## config.mk

```make
export PLATFORM = asap7
export DESIGN_NAME = uart_tx_frame
export DESIGN_NICKNAME = d
export VERILOG_FILES = /design/src/rtl/uart_tx_frame.sv
export SDC_FILE = /design/constraint.sdc
export NUM_CORES = 1
export LEC_CHECK = 0
export BUFFER_PORTS_ARGS = -buffer_cell BUFx4_ASAP7_75t_R
export CORE_MARGIN = 1.5
export CORE_UTILIZATION = 55
export CORNER = TC
export CTS_CLUSTER_DIAMETER = 15
export DETAILED_ROUTE_END_ITERATION = 8
export PLACE_DENSITY = 0.75
export SYNTH_ARGS = -nofsm -noshare
export SYNTH_HDL_FRONTEND = slang
export SYNTH_SLANG_ARGS = --single-unit
```

## constraint.sdc

```tcl
# times in ps, capacitances in fF
create_clock -name clk -period 890 [get_ports clk]
set_input_delay 89 -clock clk [delete_from_list [all_inputs] [get_ports clk]]
set_output_delay 89 -clock clk [all_outputs]
set_load 1 [all_outputs]
```

## src/rtl/uart_tx_frame.sv

```systemverilog
// UART transmitter: start bit, 8 data bits LSB first, optional parity bit, stop bit.
// The bit time comes from the run-time byte_rate word, latched when a frame is accepted.
module uart_tx_frame #(
    parameter bit PARITY_EN  = 1'b1,
    parameter bit PARITY_ODD = 1'b0
) (
    input  logic        clk,
    input  logic        n_rst,
    input  logic        tx_start,
    input  logic [7:0]  tx_data,
    input  logic [31:0] byte_rate,
    output logic        tx,
    output logic        tx_busy,
    output logic        tx_done
);

    typedef enum logic [2:0] {
        StIdle,
        StStart,
        StData,
        StParity,
        StStop
    } state_t;

    state_t      r_state, w_state;
    logic        r_tx, w_tx;
    logic        r_busy, w_busy;
    logic        r_done, w_done;
    logic [31:0] r_timer, w_timer;
    logic [2:0]  r_cnt, w_cnt;
    logic [7:0]  r_shift, w_shift;
    logic        r_par, w_par;
    logic [31:0] r_rate, w_rate;

    logic [31:0] w_rate_clamped;
    logic        w_tc;

    // Rates below 2 would leave no room for the timer to count; treat them as 2.
    assign w_rate_clamped = (byte_rate < 32'd2) ? 32'd2 : byte_rate;
    assign w_tc           = (r_timer == (r_rate - 32'd1));

    always_ff @(posedge clk or negedge n_rst) begin
        if (!n_rst) begin
            r_state <= StIdle;
            r_tx    <= 1'b1;
            r_busy  <= 1'b0;
            r_done  <= 1'b0;
            r_timer <= '0;
            r_cnt   <= '0;
            r_shift <= '0;
            r_par   <= 1'b0;
            r_rate  <= 32'd2;
        end else begin
            r_state <= w_state;
            r_tx    <= w_tx;
            r_busy  <= w_busy;
            r_done  <= w_done;
            r_timer <= w_timer;
            r_cnt   <= w_cnt;
            r_shift <= w_shift;
            r_par   <= w_par;
            r_rate  <= w_rate;
        end
    end

    always_comb begin
        w_state = r_state;
        w_tx    = r_tx;
        w_busy  = r_busy;
        w_done  = 1'b0;
        w_timer = r_timer + 32'd1;
        w_cnt   = r_cnt;
        w_shift = r_shift;
        w_par   = r_par;
        w_rate  = r_rate;

        unique case (r_state)
            StIdle: begin
                w_timer = '0;
                if (tx_start) begin
                    w_state = StStart;
                    w_shift = tx_data;
                    w_par   = (^tx_data) ^ PARITY_ODD;
                    w_rate  = w_rate_clamped;
                    w_cnt   = '0;
                    w_tx    = 1'b0;
                    w_busy  = 1'b1;
                end
            end
            StStart: begin
                if (w_tc) begin
                    w_timer = '0;
                    w_state = StData;
                    w_tx    = r_shift[0];
                    w_shift = r_shift >> 1;
                end
            end
            StData: begin
                if (w_tc) begin
                    w_timer = '0;
                    if (r_cnt == 3'd7) begin
                        w_cnt = '0;
                        if (PARITY_EN) begin
                            w_state = StParity;
                            w_tx    = r_par;
                        end else begin
                            w_state = StStop;
                            w_tx    = 1'b1;
                        end
                    end else begin
                        w_cnt   = r_cnt + 3'd1;
                        w_tx    = r_shift[0];
                        w_shift = r_shift >> 1;
                    end
                end
            end
            StParity: begin
                if (w_tc) begin
                    w_timer = '0;
                    w_state = StStop;
                    w_tx    = 1'b1;
                end
            end
            StStop: begin
                if (w_tc) begin
                    w_timer = '0;
                    w_state = StIdle;
                    w_busy  = 1'b0;
                    w_done  = 1'b1;
                end
            end
            default: begin
                w_state = StIdle;
                w_tx    = 1'b1;
                w_busy  = 1'b0;
                w_timer = '0;
            end
        endcase
    end

    assign tx      = r_tx;
    assign tx_busy = r_busy;
    assign tx_done = r_done;

endmodule
```

==> results.toml, run 1 <==
[outcome]
status = "completed"

[clocking]
cts_root_buf = "BUFx4"
clock-sinks = 82
hold_buffers = 0
postCtsSetupBuffers = 0
clk_pin_slew_ps = 25
numCtsBuffers = 9
cts_tree = "built"
clk_path_buf_depth = 2
htreeDepth = 3
clock_latency_ps = 66
cts-resized-gates = 0

[timing]
fin_crit_ps = 571.3
finalHoldViolations = 0
fin_worst_skew_ps = 4.593
tightest_slew_ps = 215.8
fmaxAchievable_ghz = 1.750
maxSlewHeadroom_pct = 32.57
setup_viol = 0
finalCritPeriodShare_pct = 64.19
worst_slack_ps = 318.7
slew_violations = 0
finalSetupTns_ps = 0
rsz0062_at_grt = "no"

[finish]
final_cell_area_sq_um = 96.93
utilization_pct = 62.29
syn2layout_area_growth_pct = 11.21
layout-drive-gt1-share_pct = 29.85
diodes = 0
fin_nets = 766
finalNonFillerCells = 819
nFillCells = 865

[worst_setup_path]
critPathCaptureType = "register"
crit_fanout = 32
start_kind = "register"
reg2reg_depth = 8
timing.rr.start = "r_rate[1]$_DFFE_PN1P_"
critical_path_class = "register to register"
cp_data_required_time_ps = 937
reg2reg_slack_ps = 319
worstPathArrival_ps = 618
rr_endpoint = "r_timer[4]$_DFF_PN0_"

[place]
portBuffers = 45
dpl-instance-area_sq_um = 95.46
dpl.cell_count = 804
hpwlAfterDp_microns = 1385
place_ws_ps = 329.2
routabilityCongestion = 0.6149

[floorplanning]
die-area_sq_um = 243.0
num_rows = 46
start_util_pct = 56.02
fp.dieH_microns = 15.59
die_w_microns = 15.59
io_pins = 46
core_area_sq_um = 155.6

[pwr]
peakVddDrop_mv = 1.344
p_per_area_nw_per_um2 = 5603
p_leak_uw = 0.06613

[synth]
ys_async_sr_fraction_pct = 100.0
yosysWarningCount = 1
ys.flop_type = "DFFASRHQNx1"
synth_seq_area_share_pct = 35.66
synth_most_common_cell = "DFFASRHQNx1"
syn_avg_cell_area_sq_um = 0.1413
synth_top_area_share_pct = 35.66
yosysTopAreaCell = "DFFASRHQNx1"
ys_ff_latch = 82
syn_inst = 617
ys_top_cells_by_area = "DFFASRHQNx1 (36%), XNOR2x2 (7.0%), AND3x1 (5.0%)"
synth_common_cells = "DFFASRHQNx1 (82), AND3x1 (50), AO21x1 (49)"
syn_area_sq_um = 87.16
ys_types = 39

[detailed_routing]
m4_length_microns = 175
drc = 0
wirelength_microns = 1826
via_count = 6418
drt-vias-per-instance = 7.836
wl_m3_microns = 937
drt_iter0_drc = 259
drtAntennaViolNets = 0
detail_route.wl_per_cell_microns = 2.230
wl_m2_microns = 664
first_pass_iters = 4

[global_routing]
overflow = 0
use_m4_pct = 2.036
globalRouteTotalUtil_pct = 9.105
grt.busiest_layer = "M2"
grt_pass1_vias = 5815
grt_pass1_wl_microns = 2907
grt_max_degree = 83
use_m2_pct = 20.62
m3_usage_pct = 19.08

[worst_hold_path]
hp-class = "input pin to register"
hold_depth = 2
worstHoldEndpoint = "r_rate[26]$_DFFE_PN0P_"
hold_path.startpoint = "byte_rate[26]"

[flow_run]
maxCapViolations = 0
-- cells by family after synthesis --
| logic type | synth area share [%] |
|---|---|
| other | 0.05018 |
| AOI/OAI and AO/OA | 17.25 |
| and+or+nand+nor | 30.71 |
| DFF | 35.66 |
| xor gates and xnor gates | 11.78 |
| buffers and inverters | 4.550 |
-- routing by layer --
layer	part of all wire, %	vias to the layer above
M1	-	2369
M2	36	3573
M3	51	426
M4	9.6	50
M5	2.6	0
M6	0	0
M7	0	-
-- final cells by class --
type                            instances  area (sq um)  area share [%]
Timing Repair Buffer                   46         4.680           4.829
Inverter                               31         1.356           1.399
Tie cell                               82         3.587           3.700
Clock inverter                          2        0.1604          0.1655
Clock buffer                           13         1.312           1.354
Multi-Input combinational cell        471         52.07           53.72
Sequential cell                        82         31.08           32.07
Tap cell                               92         2.683           2.768
-- how the worst max path moves through the flow --
stage / slack (ps) / cells after the start / endpoint / from
final: 319 / 8 / r_timer[4]$_DFF_PN0_ / r_rate[1]$_DFFE_PN1P_
after global routing: 305 / 8 / r_timer[11]$_DFF_PN0_ / r_rate[1]$_DFFE_PN1P_
after CTS: 328 / 8 / r_timer[11]$_DFF_PN0_ / r_rate[1]$_DFFE_PN1P_
after detailed placement: 329 / 8 / r_timer[11]$_DFF_PN0_ / r_rate[1]$_DFFE_PN1P_
after global placement: 343 / 8 / r_timer[18]$_DFF_PN0_ / r_rate[1]$_DFFE_PN1P_
after floorplan: 459 / 9 / r_timer[31]$_DFF_PN0_ / r_timer[0]$_DFF_PN0_
-- critical path: stages (launching register included) --
cell and delay (ps):
DFFASRHQNx1 82, AND4x1 114, AND2x2 61, AND3x1 36, XOR2x2 28, AND5x1 28
NAND3x1 54, OA21x2 78, AND3x1 44
-- sequential cells by signal (all words and copies together) (netlist names) --
register and cells:
r_cnt 3, tx 1, r_timer 32, r_rate 32, tx_done 1, r_shift 8
r_par 1, r_state 3, tx_busy 1
-- report_power, final --
group | total, uW | internal (uW) | switching, uW
Combinational | 306 | 159 | 147
Clock | 62.3 | 26.2 | 36.1
Sequential | 174 | 125 | 49.4
Total | 543 | 310 | 233
-- placed cells by master (no fill, tap or decap), types with 2 or more instances in the layout --
| cell type | synthesis | layout |
|---|---|---|
| OAI21x1 | 12 | 12 |
| AO21x1 | 49 | 49 |
| AOI21x1 | 6 | 6 |
| XOR2x2 | 26 | 26 |
| OR4x1 | 24 | 24 |
| XNOR2x2 | 38 | 38 |
| AOI211x1 | 5 | 5 |
| AND5x1 | 17 | 17 |
| OA22x2 | 2 | 2 |
| AO221x1 | 2 | 2 |
| BUFx2 | 23 | 3 |
| OA222x2 | 7 | 7 |
| INVx1 | 31 | 31 |
| NOR2x1 | 37 | 37 |
| AO31x2 | 5 | 5 |
| AND3x1 | 50 | 50 |
| TIEHIx1 | 1 | 82 |
| NAND3x1 | 11 | 11 |
| DFFASRHQNx1 | 82 | 82 |
| BUFx4 | 0 | 54 |
| OA21x2 | 19 | 19 |
| OR5x1 | 10 | 10 |
| NAND2x1 | 43 | 43 |
| AO32x1 | 3 | 3 |
| OR3x1 | 18 | 18 |
| AND2x2 | 25 | 25 |
| OR2x2 | 16 | 16 |
| AND4x1 | 24 | 24 |
| OA211x2 | 14 | 14 |
-- per-stage QoR --
step / hold WS, ps / total power (uW)
after detailed placement: 73.60 / 479.6
after global routing: 43.16 / 562.5
after CTS: 47.81 / 540.9
after floorplan: 62.33 / 449.8
after global placement: 71.01 / 476.0
final: 48.49 / 543.1
Power figures use the tool's default switching activity.
==> run 2, diff against run 1 <==
- PLACE_DENSITY: 0.75 -> 0.78
- clock period: 890 -> 460 ps (I/O delays scaled with it)
==> run 2 against run 1 <==
Effect of this change:
- total power increased by 110%
- sequential share of layout area fell by 1.2 points
- clock-buffer cell count stayed put
- sequential power grew 72%
- register-to-register slack worse by 310 ps
- cell area rose by 4.0%
- highest routed layer unchanged
- die area is the same
- wire length increased by 4.7%
- clock skew down 0.17 ps
==> results.toml, run 2 (synthesis results as in run 1) <==
[outcome]
status = "completed"

[floorplanning]
core_area_sq_um = 155.6
start_util_pct = 56.02
num_rows = 46
die_w_microns = 15.59
die-area_sq_um = 243.0
io_pins = 46
fp.dieH_microns = 15.59

[clocking]
numCtsBuffers = 9
clk_pin_slew_ps = 26
clock-sinks = 82
clock_latency_ps = 67
cts_root_buf = "BUFx4"
htreeDepth = 3
cts_tree = "built"
clk_path_buf_depth = 2

[global_routing]
grt_max_degree = 83
grt_pass1_wl_microns = 3052
use_m4_pct = 1.844
globalRouteTotalUtil_pct = 9.527
m3_usage_pct = 19.92
grt.busiest_layer = "M2"
use_m2_pct = 21.80
overflow = 0
grt_pass1_vias = 6120

[timing]
finalHoldViolations = 0
fmaxAchievable_ghz = 2.207
slew_violations = 0
tightest_slew_ps = 224.9
fin_crit_ps = 453.1
fin_worst_skew_ps = 4.419
worst_slack_ps = 6.903
finalCritPeriodShare_pct = 98.50
rsz0062_at_grt = "no"
maxSlewHeadroom_pct = 29.71
setup_viol = 0
whs_ps = 3.814

[worst_hold_path]
hold_path.startpoint = "byte_rate[12]"
hold_depth = 2
worstHoldEndpoint = "r_rate[12]$_DFFE_PN0P_"
hp-class = "input pin to register"

[finish]
syn2layout_area_growth_pct = 15.62
layout-drive-gt1-share_pct = 33.77
final_cell_mix = "DFFASRHQNx1 (82), TIEHIx1 (82), BUFx4 (54), AND3x1 (50), AO21x1 (49)"
fin_nets = 802
final_cell_area_sq_um = 100.8
nFillCells = 804
diodes = 0
utilization_pct = 64.77
reg_top3 = "r_rate (32), r_timer (32), r_shift (8)"

[place]
routabilityCongestion = 0.5948
dpl-instance-area_sq_um = 98.43
hpwlAfterDp_microns = 1478
portBuffers = 45
place_ws_ps = -14.16

[worst_setup_path]
critPathCaptureType = "register"
reg2reg_depth = 9
rr_endpoint = "r_timer[8]$_DFF_PN0_"
timing.rr.start = "r_rate[0]$_DFFE_PN0P_"
crit_fanout = 17
worstPathArrival_ps = 503
start_kind = "register"
critical_path_class = "register to register"
cp_data_required_time_ps = 510
reg2reg_slack_ps = 7

[detailed_routing]
drt-vias-per-instance = 7.825
first_pass_iters = 6
drc = 0
via_count = 6698
wirelength_microns = 1911
detail_route.wl_per_cell_microns = 2.232
drtAntennaViolNets = 0
drt_iter0_drc = 242

[pwr]
p_leak_uw = 0.07251
finalPower_uw = 1124
peakVddDrop_mv = 2.856
p_per_area_nw_per_um2 = 11150

[flow_run]
maxCapViolations = 0
==> run 2: repair_timing <==
action | in CTS | in global routing
endpoints found under the hold margin | 0 | 0
hold buffers | 0 | 0
pin swaps | 0 | 1
setup endpoints to repair | 32 | 32
gates resized for setup | 2 | 3
setup buffers | 0 | 4
==> run 2: layer usage <==
metal / part of all wire [%] / wire length, microns / vias up
M7: 0 / 0 / -
M6: 0 / 0 / 0
M5: 2.7 / 51 / 0
M4: 11 / 204 / 53
M3: 52 / 993 / 470
M2: 35 / 662 / 3734
M1: - / - / 2441
==> run 2: worst max-delay path by stage <==
| stage | startpoint | end | slack, ps |
|---|---|---|---|
| after floorplan | r_timer[0]$_DFF_PN0_ | r_timer[31]$_DFF_PN0_ | 29 |
| after global placement | r_rate[0]$_DFFE_PN0P_ | r_timer[15]$_DFF_PN0_ | -6 |
| after detailed placement | r_rate[0]$_DFFE_PN0P_ | r_timer[8]$_DFF_PN0_ | -14 |
| after CTS | r_rate[0]$_DFFE_PN0P_ | r_timer[16]$_DFF_PN0_ | 1 |
| after global routing | r_rate[15]$_DFFE_PN0P_ | r_timer[10]$_DFF_PN0_ | 2 |
| final | r_rate[0]$_DFFE_PN0P_ | r_timer[8]$_DFF_PN0_ | 7 |
==> run 2: cell type report <==
cell class                      instances  area [sq um]  area share, %
Clock buffer                           13         1.443          1.432
Tie cell                               82         3.587          3.559
Timing Repair Buffer                   82         8.063          8.001
Sequential cell                        82         31.08          30.84
Tap cell                               92         2.683          2.662
Inverter                               31         1.356          1.345
Multi-Input combinational cell        471         52.30          51.90
Clock inverter                          3        0.2624         0.2604
==> run 2: report_power, final <==
group,internal [uW],total (uW),switching [uW],leakage (uW)
clock,58.8,134,74.8,0.00206
sequential,241,299,57.6,0.0129
combinational,354,691,337,0.0576
==> run 2: worst max-delay path, cell delays in order, from the launching register on <==
cell	delay, ps
DFFASRHQNx1	76
AND4x2	49
BUFx6f	25
AND5x1	55
AND4x1	39
OR5x1	37
OR2x2	45
OA21x2	34
BUFx3	34
AND3x1	33
==> run 2: per-stage QoR <==
step,TNS [ps],std cells
floorplan,0,698
global placement,-74.83,836
detailed placement,-363.0,836
CTS,0,852
global route,0,856
finish,0,856
==> run 3, diff against run 2 <==
- SETUP_SLACK_MARGIN: not set -> 40.0
==> run 3 against run 2 <==
Effect of this change:
- clock power about the same
- critical endpoint is now r_shift[4]$_DFFE_PN0P_
- non-clock buffer count increased by 21
- global-route usage is 0.10 points higher
- core utilization increased by 1.4 points
- largest power group unchanged
- register-to-register slack gained 34 ps
==> results.toml, run 3 (synthesis results as in run 1) <==
[clocking]
htreeDepth = 3
clk_path_buf_depth = 2
cts_root_buf = "BUFx4"
clk_pin_slew_ps = 26
clock-sinks = 82
hold_buffers = 0
clock_latency_ps = 66
numCtsBuffers = 9
cts_tree = "built"

[place]
portBuffers = 45
routabilityCongestion = 0.6336
hpwlAfterDp_microns = 1477

[finish]
layout-drive-gt1-share_pct = 36.01
final_cell_mix = "DFFASRHQNx1 (82), TIEHIx1 (82), BUFx4 (54), BUFx3 (50)"
syn2layout_area_growth_pct = 18.15
multi_input_area_sq_um = 52.46
reg_top3 = "r_rate (32), r_timer (32), r_shift (8)"
seq_area_sq_um = 31.08
nFillCells = 815
utilization_pct = 66.18
fin_nets = 824
diodes = 0

[timing]
tightest_slew_ps = 228.9
maxSlewHeadroom_pct = 28.46
slew_violations = 0
finalSetupTns_ps = 0
fin_crit_ps = 419.3
whs_ps = 4.850
setup_viol = 0
finalCritPeriodShare_pct = 91.15
fmaxAchievable_ghz = 2.385
fin_worst_skew_ps = 4.756
finalHoldViolations = 0
rsz0062_at_grt = "yes"

[worst_setup_path]
worstPathArrival_ps = 469
cp_data_required_time_ps = 510
reg2reg_depth = 9
rr_endpoint = "r_shift[4]$_DFFE_PN0P_"
path_cells = "AND4x1 > AND2x2 > AND2x2 > XNOR2x2 > OR5x1 > BUFx6f > NOR2x1 > OA222x2 > OA211x2"
reg2reg_slack_ps = 41
crit_fanout = 9
start_kind = "register"
critPathCaptureType = "register"
max_stage_delay_ps = 69
worst_path_max_delay_cell = "DFFASRHQNx1"
timing.rr.start = "r_rate[12]$_DFFE_PN0P_"
cp_common_cell = "AND2x2"
critical_path_class = "register to register"

[global_routing]
globalRouteTotalUtil_pct = 9.630
overflow = 0
grt_pass1_wl_microns = 3050
grt_max_degree = 83
grt_pass1_vias = 6110

[outcome]
status = "completed"

[detailed_routing]
m4_length_microns = 212
drt-vias-per-instance = 7.804
first_pass_iters = 4
detail_route.wl_per_cell_microns = 2.253
drtAntennaViolNets = 0
wl_m2_microns = 680
wl_m3_microns = 1015
drt_iter0_drc = 199
via_count = 6852
wirelength_microns = 1978
drc = 0

[worst_hold_path]
hp-class = "input pin to register"
worstHoldEndpoint = "r_rate[11]$_DFFE_PN0P_"
hold_path.startpoint = "byte_rate[11]"
hold_depth = 2

[floorplanning]
core_area_sq_um = 155.6
num_rows = 46
fp.dieH_microns = 15.59
die-area_sq_um = 243.0
io_pins = 46
start_util_pct = 56.02
die_w_microns = 15.59

[pwr]
p_leak_uw = 0.07684
peakVddDrop_mv = 3.053
p_per_area_nw_per_um2 = 11270

[flow_run]
maxCapViolations = 0
==> run 3: changes by cell type in the layout (fill, tap and decap cells not counted), sizes merged <==
cell	previous run	this run
NOR2	37	38
BUF	95	116
==> run 3: where the power goes <==
part	total (uW)	internal [uW]	switching [uW]
clock network	136	62.3	74.2
registers	292	241	50.7
logic	732	376	355
total	1160	680	480
==> run 3: worst max path at each step <==
stage                      startpoint                      to  slack, ps  cells past startpoint
5_1_grt         r_rate[3]$_DFFE_PN0P_   r_timer[15]$_DFF_PN0_         36                     10
3_5_place_dp    r_rate[0]$_DFFE_PN0P_   r_timer[15]$_DFF_PN0_         13                      9
3_3_place_gp    r_rate[0]$_DFFE_PN0P_   r_timer[15]$_DFF_PN0_         20                      9
4_1_cts         r_rate[3]$_DFFE_PN0P_   r_timer[15]$_DFF_PN0_         39                     10
6_report       r_rate[12]$_DFFE_PN0P_  r_shift[4]$_DFFE_PN0P_         41                      9
2_1_floorplan    r_timer[1]$_DFF_PN0_   r_timer[31]$_DFF_PN0_         29                      9
==> run 3: per-stage QoR <==
stage          power, uW  instances  setup WS, ps  instance area [sq um]
2_1_floorplan      870.7        698         29.14                  90.73
5_1_grt             1193        878         35.76                  103.0
3_5_place_dp       983.0        842         12.91                  98.91
6_report            1160        878         40.73                  103.0
3_3_place_gp       973.3        842         19.98                  98.91
4_1_cts             1136        870         39.33                  101.9
==> run 3: critical path, delay by kind of cell, from the launching register on <==
family	cells	cell delay [ps]
simple gates	5	203
flops	1	69
compound gates	2	67
xor+xnor	1	34
buf+inv	1	27
==> run 3: what timing repair did <==
item                       in CTS  in global routing
gates cloned                    0                  2
setup endpoints to repair      49                 40
pin swaps                       2                  5
setup buffers                  12                  6
gates resized for setup         5                  7
==> run 3: per-layer routing <==
layer	track usage (%)	up-vias	part of all wire, %
M7	0	-	0.051
M6	0	2	0.15
M5	3.055	4	3.3
M4	1.924	65	11
M3	20.08	516	51
M2	21.74	3778	34
M1	-	2487	-
==> run 3: final cells by class <==
cell class                 count  area share [%]
clock buffer                  13           1.472
clock inverter                 3          0.2548
inverter                      31           1.317
multi-input combinational    472           50.94
sequential                    82           30.19
tap                           92           2.605
tie                           82           3.483
timing repair buffer         103           9.741
